--- src/rtl/ttc_bcid_evid_tracker_if.sv ---
// TTC tracker bus: decoded TTC strobes and configuration in, BCID/event tagging out.
// The master is the TTC decoder side and the slave is the tracker.
interface ttc_bcid_evid_tracker_if #(
  parameter int unsigned BCID_W = 12,
  parameter int unsigned EVID_W = 32,
  parameter int unsigned DEAD_W = 8
);
  logic              bcr;
  logic              ecr;
  logic              l1a;
  logic [BCID_W-1:0] cfg_latency;
  logic [DEAD_W-1:0] cfg_dead;
  logic [BCID_W-1:0] bcid;
  logic              locked;
  logic              bcr_err;
  logic [15:0]       err_cnt;
  logic              l1a_acc;
  logic              l1a_veto;
  logic [BCID_W-1:0] l1a_bcid;
  logic [EVID_W-1:0] l1a_evid;

  modport master (
    output bcr, ecr, l1a, cfg_latency, cfg_dead,
    input  bcid, locked, bcr_err, err_cnt, l1a_acc, l1a_veto, l1a_bcid, l1a_evid
  );

  modport slave (
    input  bcr, ecr, l1a, cfg_latency, cfg_dead,
    output bcid, locked, bcr_err, err_cnt, l1a_acc, l1a_veto, l1a_bcid, l1a_evid
  );
endinterface

--- src/rtl/ttc_bcid_evid_tracker.sv ---
// TTC timing tracker: BCR-locked BCID counter, L1A dead time, event ID counting,
// latency-compensated crossing tags and BCR sync error detection.
module ttc_bcid_evid_tracker #(
  parameter int unsigned BCID_MAX = 3564,
  parameter int unsigned BCID_W   = 12,
  parameter int unsigned EVID_W   = 32,
  parameter int unsigned DEAD_W   = 8
) (
  input  logic                  clk40,
  input  logic                  rst_n,
  ttc_bcid_evid_tracker_if.slave bus
);
  localparam logic [BCID_W-1:0] BCID_LAST  = BCID_W'(BCID_MAX - 1);
  localparam logic [BCID_W:0]   BCID_MAX_X = (BCID_W + 1)'(BCID_MAX);

  typedef enum logic {
    ST_UNLOCKED,
    ST_LOCKED
  } lock_state_e;

  lock_state_e       state_q, state_d;
  logic              err_d;
  logic              locked;

  logic [BCID_W-1:0] bcid_q, bcid_d;
  logic              bcr_err_q;
  logic [15:0]       err_cnt_q;
  logic [DEAD_W-1:0] dead_q, dead_d;
  logic [EVID_W-1:0] evid_q, evid_d, evid_base;
  logic              accept;
  logic [BCID_W:0]   lat_x, b_x;
  logic [BCID_W-1:0] tag_d;
  logic              l1a_acc_q, l1a_veto_q;
  logic [BCID_W-1:0] l1a_bcid_q;
  logic [EVID_W-1:0] l1a_evid_q;

  assign locked = (state_q == ST_LOCKED);

  // Lock FSM; a misplaced BCR keeps lock, a missing one drops it.
  always_ff @(posedge clk40) begin
    if (!rst_n) state_q <= ST_UNLOCKED;
    else        state_q <= state_d;
  end

  always_comb begin
    state_d = state_q;
    err_d   = 1'b0;
    case (state_q)
      ST_UNLOCKED: begin
        if (bus.bcr) state_d = ST_LOCKED;
      end
      ST_LOCKED: begin
        if (bus.bcr && (bcid_q != BCID_LAST)) begin
          err_d = 1'b1;
        end else if (!bus.bcr && (bcid_q == BCID_LAST)) begin
          err_d   = 1'b1;
          state_d = ST_UNLOCKED;
        end
      end
      default: state_d = ST_UNLOCKED;
    endcase
  end

  always_comb begin
    bcid_d = bcid_q + BCID_W'(1);
    if (bus.bcr || (bcid_q == BCID_LAST)) bcid_d = '0;

    accept = bus.l1a && (dead_q == '0) && locked;

    dead_d = dead_q;
    if (accept)              dead_d = bus.cfg_dead;
    else if (dead_q != '0)   dead_d = dead_q - DEAD_W'(1);

    // ECR takes effect before the coincident L1A reads the event ID.
    evid_base = bus.ecr ? '0 : evid_q;
    evid_d    = accept ? evid_base + EVID_W'(1) : evid_base;

    lat_x = {1'b0, bus.cfg_latency};
    if (lat_x >= BCID_MAX_X) lat_x = '0;
    b_x = {1'b0, bcid_q};
    if (b_x >= lat_x) tag_d = BCID_W'(b_x - lat_x);
    else              tag_d = BCID_W'(b_x + BCID_MAX_X - lat_x);
  end

  always_ff @(posedge clk40) begin
    if (!rst_n) begin
      bcid_q     <= '0;
      bcr_err_q  <= 1'b0;
      err_cnt_q  <= '0;
      dead_q     <= '0;
      evid_q     <= '0;
      l1a_acc_q  <= 1'b0;
      l1a_veto_q <= 1'b0;
      l1a_bcid_q <= '0;
      l1a_evid_q <= '0;
    end else begin
      bcid_q     <= bcid_d;
      bcr_err_q  <= err_d;
      if (err_d && (err_cnt_q != '1)) err_cnt_q <= err_cnt_q + 16'd1;
      dead_q     <= dead_d;
      evid_q     <= evid_d;
      l1a_acc_q  <= accept;
      l1a_veto_q <= bus.l1a && !accept;
      if (accept) begin
        l1a_bcid_q <= tag_d;
        l1a_evid_q <= evid_base;
      end
    end
  end

  assign bus.bcid     = bcid_q;
  assign bus.locked   = locked;
  assign bus.bcr_err  = bcr_err_q;
  assign bus.err_cnt  = err_cnt_q;
  assign bus.l1a_acc  = l1a_acc_q;
  assign bus.l1a_veto = l1a_veto_q;
  assign bus.l1a_bcid = l1a_bcid_q;
  assign bus.l1a_evid = l1a_evid_q;
endmodule

--- src/flat_wrapper.sv ---
// flat-port wrapper written by rule: the top's interface ports become plain ports
module ttc_bcid_evid_tracker_flat 
#(
  parameter int unsigned BCID_MAX = 3564,
  parameter int unsigned BCID_W   = 12,
  parameter int unsigned EVID_W   = 32,
  parameter int unsigned DEAD_W   = 8
)
  (clk40, rst_n, bus_bcr, bus_ecr, bus_l1a, bus_cfg_latency, bus_cfg_dead, bus_bcid, bus_locked, bus_bcr_err, bus_err_cnt, bus_l1a_acc, bus_l1a_veto, bus_l1a_bcid, bus_l1a_evid);
  ttc_bcid_evid_tracker_if #(.BCID_W(BCID_W), .EVID_W(EVID_W), .DEAD_W(DEAD_W)) bus_i ();
  input  logic clk40;
  input  logic rst_n;
  input wire logic [$bits(bus_i.bcr)-1:0] bus_bcr;
  input wire logic [$bits(bus_i.ecr)-1:0] bus_ecr;
  input wire logic [$bits(bus_i.l1a)-1:0] bus_l1a;
  input wire logic [$bits(bus_i.cfg_latency)-1:0] bus_cfg_latency;
  input wire logic [$bits(bus_i.cfg_dead)-1:0] bus_cfg_dead;
  output wire logic [$bits(bus_i.bcid)-1:0] bus_bcid;
  output wire logic [$bits(bus_i.locked)-1:0] bus_locked;
  output wire logic [$bits(bus_i.bcr_err)-1:0] bus_bcr_err;
  output wire logic [$bits(bus_i.err_cnt)-1:0] bus_err_cnt;
  output wire logic [$bits(bus_i.l1a_acc)-1:0] bus_l1a_acc;
  output wire logic [$bits(bus_i.l1a_veto)-1:0] bus_l1a_veto;
  output wire logic [$bits(bus_i.l1a_bcid)-1:0] bus_l1a_bcid;
  output wire logic [$bits(bus_i.l1a_evid)-1:0] bus_l1a_evid;
  assign bus_i.bcr = bus_bcr;
  assign bus_i.ecr = bus_ecr;
  assign bus_i.l1a = bus_l1a;
  assign bus_i.cfg_latency = bus_cfg_latency;
  assign bus_i.cfg_dead = bus_cfg_dead;
  assign bus_bcid = bus_i.bcid;
  assign bus_locked = bus_i.locked;
  assign bus_bcr_err = bus_i.bcr_err;
  assign bus_err_cnt = bus_i.err_cnt;
  assign bus_l1a_acc = bus_i.l1a_acc;
  assign bus_l1a_veto = bus_i.l1a_veto;
  assign bus_l1a_bcid = bus_i.l1a_bcid;
  assign bus_l1a_evid = bus_i.l1a_evid;
  ttc_bcid_evid_tracker #(.BCID_MAX(BCID_MAX), .BCID_W(BCID_W), .EVID_W(EVID_W), .DEAD_W(DEAD_W)) u_core (.clk40(clk40), .rst_n(rst_n), .bus(bus_i));
endmodule
--- config.mk ---
export PLATFORM = asap7
export DESIGN_NAME = ttc_bcid_evid_tracker_flat
export DESIGN_NICKNAME = d
export VERILOG_FILES = /design/src/rtl/ttc_bcid_evid_tracker_if.sv /design/src/rtl/ttc_bcid_evid_tracker.sv /design/src/flat_wrapper.sv
export SDC_FILE = /design/constraint.sdc
export NUM_CORES = 1
export LEC_CHECK = 0
export BUFFER_PORTS_ARGS = -buffer_cell BUFx2_ASAP7_75t_R
export CAP_MARGIN = 20
export CORE_UTILIZATION = 40
export CORNER = BC
export CTS_CLUSTER_SIZE = 14
export DETAILED_ROUTE_END_ITERATION = 6
export PLACE_DENSITY = 0.57
export SKIP_LAST_GASP = 1
export SYNTH_ARGS = -nofsm -noshare
export SYNTH_HDL_FRONTEND = slang
export SYNTH_SLANG_ARGS = --single-unit
--- constraint.sdc ---
# times in ps, capacitances in fF
create_clock -name clk40 -period 940 [get_ports clk40]
set_clock_uncertainty 10 [all_clocks]
set_input_delay 94 -clock clk40 [delete_from_list [all_inputs] [get_ports clk40]]
set_output_delay 94 -clock clk40 [all_outputs]
set_load 1 [all_outputs]
== Word level (Yosys, flattened, before mapping) ==
Cells that the tools add are included.

* Flip-flop bits (word level): 116
* Bits of input ports: 25

* $lt $le $gt $ge: 2
* Bitwise logic cells: 2
* Equal/unequal tests: 3
* Reduce and logical (&&, ||, !) cells: 13
* Multiplexer cells: 13
* Add/sub/neg operators: 7

{| class="wikitable"
|+ Operators by type and width
! kind !! number
|-
| $mux 32 || 2
|-
| $add 32x1->32 const B || 1
|-
| $mux 12 || 2
|-
| $sub 12x12->12 || 2
|-
| $add 16x1->16 const B || 1
|-
| $mux 8 || 2
|-
| $ne 16x16->1 const B || 1
|-
| $add 12x1->12 const B || 1
|-
| $add 12x12->12 const B || 1
|-
| $eq 12x12->1 const B || 1
|-
| $ge 12x12->1 || 1
|-
| $ge 12x12->1 const B || 1
|-
| $ne 12x12->1 const B || 1
|-
| $logic_not 8->1 || 1
|-
| $reduce_bool 8->1 || 1
|-
| $sub 8x1->8 const B || 1
|-
| $logic_and 1x1->1 || 6
|-
| $mux 1 || 6
|-
| $logic_not 1->1 || 2
|-
| $not 1->1 || 2
|-
| $pmux 1 s2 || 1
|-
| $reduce_bool 2->1 || 1
|-
| $reduce_or 2->1 || 1
|-
| $logic_or 1x1->1 || 1
|}

== Longest topological paths before layout ==
Gate-level depths: netlist of the first run.

* Word-level depth: 6
* Mapped depth: 20

== Worst setup path before layout of the first run ==
No wires, ideal clock.

* Kind: input to register
* From: in bus_cfg_latency[2]
* To: reg u_core.l1a_bcid_q[7], in the netlist u_core.bus.l1a_bcid[7]
* Cell stages on the path: 20
* Required time: 914.9 ps
* Data arrival time: 471.3 ps
* Slack: 443.5 ps
* Path buffers: 4
* Path through: BUFx2 AO21x1 BUFx2 AO21x1 NAND2x1 AND2x2 NAND2x1 FAx1 NAND2x1 MAJx2 AOI21x1 OR4x1 AND4x2 OA31x2 OA21x2 BUFx4f NOR2x2 BUFx3 OAI21x1 AO211x2

* Longest elaborated chain between the ends: 4

{| class="wikitable"
|+ RTL lines
! what !! RTL line !! text
|-
| start: declaration || flat_wrapper.sv:16 || <nowiki>input wire logic [$bits(bus_i.cfg_latency)-1:0] bus_cfg_latency;</nowiki>
|-
| $ge 12x12->1 || ttc_bcid_evid_tracker.sv:79 || <nowiki>if (lat_x >= BCID_MAX_X) lat_x = '0;</nowiki>
|-
| $mux 12 (*) || ttc_bcid_evid_tracker.sv:79 ||
|-
| $sub 12x12->12, or another cell as far along || ttc_bcid_evid_tracker.sv:82 || <nowiki>else tag_d = BCID_W'(b_x + BCID_MAX_X - lat_x);</nowiki>
|-
| $mux 12 (*) || ttc_bcid_evid_tracker.sv:81 || <nowiki>if (b_x >= lat_x) tag_d = BCID_W'(b_x - lat_x);</nowiki>
|-
| end signal: assignment || ttc_bcid_evid_tracker.sv:105 || <nowiki>l1a_bcid_q <= tag_d;</nowiki>
|-
| end: declaration || ttc_bcid_evid_tracker.sv:34 || <nowiki>logic [BCID_W-1:0] l1a_bcid_q;</nowiki>
|}

Every way passes the cells marked *; elsewhere a longest branch is shown, timed or not.
A chain may end at the register's enable or synchronous reset.

== Worst setup path in the final report of the first run ==
* From: in bus_cfg_latency[7]
* To: reg u_core.l1a_bcid_q[10], in the netlist u_core.bus.l1a_bcid[10]

Same word-level chain as after synthesis.

==> impl_metrics.tcl, run 1 <==
set metrics [dict create \
    status "finished clean" \
    syn_area_sq_um 106 \
    critPathLaunchType "input pin" \
    worstSetupEndpointType "register" \
    core_sq_um 263 \
    dieArea_sq_um 335 \
    stdcell_area_sq_um 119 \
    nets 933 \
    p_int_mw 0.470 \
    first_pass_iters 4 \
    place_hpwl_um 1530 \
    yosysTopAreaCell "DFFHQNx1" \
    seq_area_frac_synth_pct 31.8 \
    dp_cells 1006 \
    grt_pass1_wl_um 3320 \
    min_to "u_core.bus.err_cnt[14]" \
    hold_viol_final 0 \
    post-route-period-util_pct 50.7 \
    path_class "in2reg" \
    boundaryPins 101 \
    max_freq_mhz 2100 \
    rows 60 \
    sw_frac_of_total_pct 26.3 \
    setup_tns_ps 0 \
    wl_per_cell_um 2.00 \
    port_buffers 100 \
    timing.rr.end "u_core.evid_q[30]" \
    n_fill_cell 1431 \
    die_x_um 18.3 \
    whs_ps 29.2 \
    clock_path_buffers 2 \
    worstPathArrival_ps 509 \
    tritoncts "built" \
    instances_no_fill 1037 \
    grtUsageTotal_pct 7.50 \
    cts_sinks 116 \
    gpl.final_weighted_congestion 0.533 \
    most-common-layout-cells "DFFHQNx1, INVx1, BUFx2" \
    initial_core_util_pct 40.4 \
    crit_fanout 28 \
    rr_worst_depth 10 \
    hp-class "reg2reg" \
    htree_levels 4 \
    drive_gt1_share_pct 39.6 \
    pwr-share-comb_pct 23.8 \
    hold_start "u_core.bus.err_cnt[14]" \
    die_y_um 18.3 \
    grt_remaining_overflow 0 \
    drv_slew 0 \
    cts_hold_buffers 0 \
    leakage_nw 78.0 \
    slew_headroom_pct 32.4 \
    grt_max_degree 77 \
    setup-violations-final 0 \
    cts_buffers 17 \
    insertedDiodeCount 0 \
    switchingPower_mw 0.168 \
    syn_area_per_cell_sq_um 0.127 \
    final_util_pct 45.2 \
    worst_slew_pin_slew_ps 216 \
    synthArstFlopShare_pct 0 \
    place_area_sq_um 113 \
    synthFlopType "DFFHQNx1" \
    drc_errors 0 \
    cp.required_ps 973 \
    grt_pass1_vias 6753 \
    clkLatencyLatePin_ps 62 \
    powerDensity_nw_per_um2 5360 \
    ys_types 50 \
    pwr-share-clk_pct 40.6 \
    clockRootBuffer "BUFx4" \
    worstReg2RegStart "u_core.dead_q[0]" \
    period_needed_ps 476 \
    synth_nets 868 \
    postRouteAntennaNets 0 \
    drt-total-wl_um 2070 \
    vias 7220 \
    seqPwrFrac_pct 35.6 \
    synth.area.top_cells "DFFHQNx1, XNOR2x2, OA211x2" \
    area_growth_pct 12.0 \
    drv_cap 0 \
    yosys_warnings 1 \
    via_per_inst 6.96 \
    ir_drop_mv 2.23 \
    r2r_setup_slack_ps 476 \
    grt_setup_unrepaired "no" \
    layout_commonest_cell "DFFHQNx1" \
    cts_resized 0 \
    postCtsSetupBuffers 0 \
    synthCells 840 \
    hold_depth 1 \
    path_clk_slew_ps 12 \
    drtIter0Drc 164 \
    synth.top_cell.area_share_pct 31.8 \
    postSynthRegisterBits 116 \
]
-- metal layers --
metal | up-vias | wire [um] | global-route usage (%)
M7 | - | 0 | 0
M6 | 0 | 0 | 0
M2 | 3903 | 861 | 16.7
M1 | 2985 | - | -
M4 | 72 | 98 | 2.10
M5 | 0 | 54 | 1.93
M3 | 260 | 1060 | 15.7
-- synth_stat cells, types with 14 or more instances --
cell,n
OAI21x1,26
INVx1,100
BUFx2,43
DFFHQNx1,116
OR3x1,48
OR4x1,26
NAND2x1,57
AND3x1,38
OA21x2,27
AOI21x1,19
OA211x2,45
NOR2x1,41
OR2x2,21
AND2x2,51
OR5x1,14
AO21x1,26
XNOR2x2,41
-- layout make-up --
type	instances	area, sq um	share of cell area (%)
clock inverters	6	0.554	0.465
repair buffers	102	7.70	6.47
clock buffers	25	5.61	4.72
multi-input cells	566	63.4	53.2
flip-flops and latches	116	33.8	28.4
well taps	120	3.50	2.94
inverters	102	4.49	3.77
-- worst max-delay path, stage by stage --
cell	delay [ps]
BUFx2	22
AND4x1	51
OA211x2	69
OA21x2	37
FAx1	59
INVx1	17
AO21x1	27
OA31x2	20
OR4x1	32
MAJx2	25
MAJx2	21
XNOR2x1	16
AOI221x1	12
-- cells by family after synthesis --
kind of cell	share of synthesized area, %
simple gates	28.0
buf+inv	8.57
flops	31.8
fa+ha+maj	1.32
compound gates	21.7
xor+xnor	8.65
-- how the worst max path moves through the flow --
stage                             from                      end  slack (ps)
global route        bus_cfg_latency[7]  u_core.bus.l1a_bcid[10]         451
global placement    bus_cfg_latency[7]   u_core.bus.l1a_bcid[2]         406
finish              bus_cfg_latency[7]  u_core.bus.l1a_bcid[10]         464
detailed placement  bus_cfg_latency[7]   u_core.bus.l1a_bcid[2]         403
CTS                 bus_cfg_latency[7]  u_core.bus.l1a_bcid[10]         468
floorplan           bus_cfg_latency[2]   u_core.bus.l1a_bcid[7]         444
-- flip-flops by register name, indices dropped and copies added, names as in the netlist --
name	count
u_core.bus.err_cnt	16
u_core.bus.l1a_bcid	12
u_core.bus.locked	1
u_core.evid_q	32
u_core.bus.bcr_err	1
u_core.dead_q	8
u_core.bus.bcid	12
u_core.bus.l1a_acc	1
u_core.bus.l1a_veto	1
u_core.bus.l1a_evid	32
-- power groups by stage --
stage	clock network [mW]	registers, mW	logic [mW]
6_report	0.259	0.227	0.152
3_5_place_dp	0	0.232	0.152
3_3_place_gp	0	0.233	0.152
4_1_cts	0.262	0.227	0.153
5_1_grt	0.269	0.227	0.159
2_1_floorplan	0	0.231	0.131
-- through the flow --
| step | setup WS [ps] | total power, mW |
|---|---|---|
| floorplan | 444 | 0.362 |
| global placement | 406 | 0.385 |
| detailed placement | 403 | 0.385 |
| CTS | 468 | 0.642 |
| global route | 451 | 0.655 |
| finish | 464 | 0.638 |
Power figures use the tool's default switching activity.
==> inputs of run 2 (changes only) <==
- PLACE_DENSITY: 0.57 -> 0.59
- clock period: 940 -> 410 ps (I/O delays scaled with it)
==> run 2 against run 1 <==
Sequential power grew 130%; core utilization is 1.9 points higher; cell count is 4.7% higher; register-to-register slack worse by 440 ps; routed wire length is 1.4% higher; sequential share of layout area shrank 1.2 points; critical path depth fell by 3; worst hold slack got worse by 26 ps; die area stayed put; count of clock-buffer cells in the layout is the same; highest routed layer unchanged.
==> impl_metrics.tcl, run 2 (synthesized netlist as in run 1, its figures left out) <==
set metrics [dict create \
    status "finished clean" \
    place_hpwl_um 1580 \
    slew_headroom_pct 55.5 \
    drv_cap 0 \
    port_buffers 100 \
    rows 60 \
    drt-total-wl_um 2100 \
    grtUsagem4_pct 2.01 \
    post-route-period-util_pct 90.5 \
    grt_setup_unrepaired "no" \
    critPathLaunchType "register" \
    pwr-share-clk_pct 42.2 \
    powerDensity_nw_per_um2 12200 \
    die_x_um 18.3 \
    grt_remaining_overflow 0 \
    cts_buffers 17 \
    via_per_inst 6.80 \
    m4_length_um 86 \
    instances_no_fill 1086 \
    min_to "u_core.dead_q[7]" \
    layout_commonest_cell "DFFHQNx1" \
    grt_pass1_wl_um 3350 \
    die_y_um 18.3 \
    hold_start "bus_cfg_dead[7]" \
    drtIter0Drc 105 \
    timing.rr.end "u_core.evid_q[29]" \
    ir_drop_mv 4.96 \
    hp-class "in2reg" \
    grtUsageTotal_pct 7.57 \
    worstPathArrival_ps 420 \
    dieArea_sq_um 335 \
    worst_slew_pin_slew_ps 142 \
    wl_m3_um 1060 \
    drive_gt1_share_pct 43.0 \
    grt_pass1_vias 6961 \
    p_int_mw 1.11 \
    path_clk_slew_ps 12 \
    worstSetupEndpointType "register" \
    boundaryPins 101 \
    first_pass_iters 3 \
    htree_levels 4 \
    setup_tns_ps 0 \
    cts_sinks 116 \
    crit_fanout 7 \
    grt_util_m2_pct 17.2 \
    switchingPower_mw 0.403 \
    seqPwrFrac_pct 34.1 \
    pwr-share-comb_pct 23.7 \
    cp.required_ps 459 \
    busiest_layer "M2" \
    m3_usage_pct 15.6 \
    rr_worst_depth 10 \
    nets 981 \
    postRouteAntennaNets 0 \
    vias 7386 \
    hold_viol_final 0 \
    clkLatencyLatePin_ps 63 \
    drc_errors 0 \
    core_sq_um 263 \
    clockRootBuffer "BUFx4" \
    leakage_nw 83.1 \
    worstReg2RegStart "u_core.dead_q[1]" \
    path_class "reg2reg" \
    initial_core_util_pct 40.4 \
    hold_depth 4 \
    sw_frac_of_total_pct 26.6 \
    postCtsSetupBuffers 0 \
    period_needed_ps 371 \
    gpl.final_weighted_congestion 0.546 \
    dp_cells 1041 \
    drt-m2-wl_um 902 \
    drv_slew 0 \
    wl_per_cell_um 1.94 \
    grt_max_degree 74 \
    max_freq_mhz 2690 \
    area_growth_pct 16.8 \
    setup-violations-final 0 \
    r2r_setup_slack_ps 39 \
    insertedDiodeCount 0 \
    most-common-layout-cells "DFFHQNx1, BUFx2, INVx1" \
    tritoncts "built" \
    clock_path_buffers 2 \
]
[run 2: worst max-delay path by stage]
stage / endpoint / cells after the start / start
after global routing: u_core.evid_q[29] / 10 / u_core.dead_q[1]
after floorplan: u_core.bus.l1a_bcid[9] / 20 / bus_cfg_latency[6]
after global placement: u_core.bus.l1a_bcid[6] / 18 / bus_cfg_latency[8]
final: u_core.evid_q[29] / 10 / u_core.dead_q[1]
after CTS: u_core.evid_q[29] / 10 / u_core.dead_q[1]
after detailed placement: u_core.bus.l1a_bcid[6] / 18 / bus_cfg_latency[8]
[run 2: metrics by stage]
stage                     cell area, sq um  hold WS (ps)  setup WS [ps]  power [mW]  utilization [%]
after floorplan                        108          27.1          -8.25       0.835                -
after global placement                 116          30.1          0.158       0.889             44.1
after detailed placement               116          30.6          -2.05       0.888             44.1
after CTS                              124         0.362           40.5        1.53             47.1
after global routing                   124         0.933           31.8        1.56             47.1
final                                  124          2.77           38.8        1.52             47.1
[run 2: cell type report]
type / count / area [sq um]
clock inverter: 7 / 1.15
inverter: 102 / 4.49
tap: 120 / 3.50
fill: 1395 / 139
sequential: 116 / 33.8
multi-input combinational: 566 / 63.7
timing repair buffer: 150 / 11.6
clock buffer: 25 / 5.89
[run 2: critical path: stages, from the launching register on]
cell and delay [ps]:
DFFHQNx1 48, AND5x2 36, NAND3x2 13, OR3x2 35, OR5x1 39, OR5x1 41
OR4x1 32, OR5x1 46, OR4x1 33, XNOR2x1 17, AND2x4 14
[run 2: power by group through the flow]
| stage | Clock [mW] | Combinational, mW | Sequential [mW] |
|---|---|---|---|
| after floorplan | 0 | 0.305 | 0.530 |
| after global placement | 0 | 0.358 | 0.531 |
| after detailed placement | 0 | 0.357 | 0.531 |
| after CTS | 0.647 | 0.363 | 0.518 |
| after global routing | 0.663 | 0.376 | 0.519 |
| final | 0.640 | 0.360 | 0.517 |
[run 2: per-layer routing]
| layer | vias to the layer above | share of wire (%) |
|---|---|---|
| M7 | - | 0 |
| M6 | 0 | 0 |
| M5 | 0 | 2.6 |
| M4 | 62 | 4.1 |
| M3 | 226 | 50 |
| M2 | 4014 | 43 |
| M1 | 3084 | - |
[run 2: timing repair]
| action | in CTS | in global routing |
|---|---|---|
| hold buffers | 13 | 0 |
| resized for setup | 0 | 0 |
| endpoints found under the hold margin | 8 | 0 |
==> inputs of run 3 (changes only) <==
--- a/config.mk
+++ b/config.mk
@@ -6,4 +6,5 @@
 export NUM_CORES = 1
 export LEC_CHECK = 0
+export ABC_AREA = 1
 export BUFFER_PORTS_ARGS = -buffer_cell BUFx2_ASAP7_75t_R
 export CAP_MARGIN = 20
--- a/constraint.sdc
+++ b/constraint.sdc
@@ -4,3 +4,3 @@
 set_input_delay 41 -clock clk40 [delete_from_list [all_inputs] [get_ports clk40]]
 set_output_delay 41 -clock clk40 [all_outputs]
-set_load 1 [all_outputs]
+set_load 2 [all_outputs]
==> run 3 against run 2 <==
Non-clock buffer count decreased by 29; combinational power decreased by 12%; die area increased by 2.3%; sequential share of layout area decreased by 0.11 points; critical endpoint is now u_core.evid_q[28].
==> impl_metrics.tcl, run 3 <==
set metrics [dict create \
    status "finished clean" \
    leakage_nw 81.8 \
    layout_commonest_cell "INVx1" \
    wl_per_cell_um 1.80 \
    yosys_warnings 1 \
    pwr-share-clk_pct 37.9 \
    grt_pass1_vias 7228 \
    crit_fanout 9 \
    first_pass_iters 2 \
    switchingPower_mw 0.398 \
    most-common-layout-cells "INVx1, NOR2x1, DFFHQNx1" \
    port_buffers 100 \
    seq_area_frac_synth_pct 31.0 \
    path_cells "AND2x2 > AND3x1 > NAND2x2 > INVx1 > NAND2x1 > NOR2x1 > AND3x2 > AND4x1 > NAND2x1 > NOR2x1 > AND3x1 > OAI21x1 > NOR2x1" \
    slew_headroom_pct 53.2 \
    drv_slew 0 \
    syn_area_per_cell_sq_um 0.115 \
    nets 1086 \
    boundaryPins 101 \
    postSynthRegisterBits 116 \
    p_int_mw 0.926 \
    die_x_um 18.5 \
    seqPwrFrac_pct 38.2 \
    synth_common_cells "INVx1, NOR2x1, DFFHQNx1" \
    layout_setup_ws_ps 87.6 \
    pwr-share-comb_pct 23.9 \
    synthArstFlopShare_pct 0 \
    hold_depth 3 \
    sw_frac_of_total_pct 30.1 \
    worst_slew_pin_slew_ps 150 \
    postRouteAntennaNets 0 \
    timing.rr.end "u_core.evid_q[28]" \
    ir_drop_mv 4.02 \
    period_needed_ps 322 \
    insertedDiodeCount 0 \
    grt_setup_unrepaired "no" \
    setup_tns_ps 0 \
    clockRootBuffer "BUFx4" \
    synthFlopType "DFFHQNx1" \
    clock_path_buffers 2 \
    critPathSlowestCell "DFFHQNx1" \
    drv_cap 0 \
    critPathLaunchType "register" \
    grt_remaining_overflow 0 \
    min_to "u_core.dead_q[1]" \
    drt-total-wl_um 2150 \
    synth.top_cell.area_share_pct 31.0 \
    grt_max_degree 67 \
    critPathBufInv 1 \
    synth_nets 977 \
    grt_pass1_wl_um 3490 \
    postCtsSetupBuffers 0 \
    setup-violations-final 0 \
    synth.area.top_cells "DFFHQNx1, NOR2x1, INVx1" \
    crit_cells 13 \
    path_class "reg2reg" \
    worstReg2RegStart "u_core.dead_q[0]" \
    via_per_inst 6.38 \
    rows 60 \
    max_freq_mhz 3100 \
    syn_area_sq_um 109 \
    grtUsageTotal_pct 7.78 \
    clkLatencyLatePin_ps 62 \
    drive_gt1_share_pct 32.6 \
    ys_types 31 \
    dieArea_sq_um 343 \
    cts_sinks 116 \
    initial_core_util_pct 40.9 \
    rr_worst_depth 13 \
    hold_viol_final 0 \
    htree_levels 4 \
    core_sq_um 267 \
    worstSetupEndpointType "register" \
    hp-class "in2reg" \
    final_util_pct 46.7 \
    vias 7603 \
    powerDensity_nw_per_um2 10600 \
    place_ws_ps 44.6 \
    cp.required_ps 449 \
    post-route-period-util_pct 78.6 \
    cts_buffers 17 \
    crit_top_cell "NOR2x1" \
    gpl.final_weighted_congestion 0.556 \
    synth_most_common_cell "INVx1" \
    drtIter0Drc 96 \
    worstPathArrival_ps 362 \
    path_delay_family "simple AND/OR/NAND/NOR gates" \
    yosysTopAreaCell "DFFHQNx1" \
    place_hpwl_um 1660 \
    path_clk_slew_ps 11 \
    synthCells 949 \
    die_y_um 18.5 \
    total_power_mw 1.32 \
    r2r_setup_slack_ps 88 \
    tritoncts "built" \
    hold_start "bus_cfg_dead[1]" \
    drc_errors 0 \
    area_growth_pct 14.4 \
    slowest_delay_ps 45 \
]
-- run 3: cell count changes after synthesis, sizes merged, moves of 19 or more --
cell and change:
AOI21 +35, XNOR2 -38, OR3 -49, OA21 +46, NAND2 +19, OA211 -30
NOR2 +80, XOR2 +32, AND3 +19, AO21 +25, BUF -25, OR2 -19
INV +77, OR4 -25
-- run 3: logic make-up after synthesis --
group | share of synthesized area (%)
adder cells (fa/ha/maj) | 0.562
AO/OA/AOI/OAI | 22.9
XOR/XNOR | 7.54
AND/OR/NAND/NOR | 28.6
buffers and inverters | 9.42
flip-flops | 31.0
-- run 3: worst max-delay path by stage --
| stage | from | end | slack [ps] |
|---|---|---|---|
| global route | u_core.dead_q[0] | u_core.evid_q[28] | 74 |
| floorplan | bus_cfg_latency[6] | u_core.bus.l1a_bcid[7] | 65 |
| detailed placement | bus_cfg_latency[11] | u_core.bus.l1a_bcid[7] | 45 |
| CTS | u_core.dead_q[0] | u_core.evid_q[28] | 88 |
| global placement | bus_cfg_latency[11] | u_core.bus.l1a_bcid[7] | 49 |
| finish | u_core.dead_q[0] | u_core.evid_q[28] | 88 |
-- run 3: per-stage QoR --
| step | area [sq um] | cells | hold WS (ps) |
|---|---|---|---|
| floorplan | 109 | 949 | 31.0 |
| global placement | 118 | 1146 | 35.4 |
| detailed placement | 118 | 1146 | 35.3 |
| CTS | 125 | 1191 | 0.618 |
| global route | 125 | 1191 | 0.142 |
| finish | 125 | 1191 | 3.55 |
-- run 3: power by group through the flow --
stage / clock network, mW / logic (mW) / registers [mW]
global route: 0.524 / 0.333 / 0.507
global placement: 0 / 0.315 / 0.520
detailed placement: 0 / 0.316 / 0.520
floorplan: 0 / 0.263 / 0.518
CTS: 0.509 / 0.319 / 0.506
finish: 0.502 / 0.316 / 0.506
-- run 3: cell type report --
class	instances	area (sq um)
fill	1491	142
clock inverter	12	1.55
tap	120	3.50
sequential	116	33.8
clock buffer	20	3.95
inverter	179	7.93
timing repair buffer	121	9.00
multi-input combinational	623	64.9
-- run 3: layer usage --
layer / part of all wire, % / wire [um] / track usage, % / vias to the layer above
M1: - / - / - / 3229
M2: 43 / 915 / 17.4 / 4068
M3: 50 / 1070 / 16.4 / 235
M4: 4.9 / 106 / 1.99 / 71
M5: 2.7 / 58 / 1.96 / 0
M6: 0 / 0 / 0 / 0
M7: 0 / 0 / 0 / -
-- run 3: tightest hold or removal path, delay by kind of cell --
| family | cells | cell delay [ps] |
|---|---|---|
| buffers and inverters | 2 | 23 |
| AOI/OAI and AO/OA | 1 | 21 |
-- run 3: timing repair --
action | in CTS | in global routing
hold buffers | 13 | 0
gates resized for setup | 0 | 0
hold endpoints to repair | 9 | 0
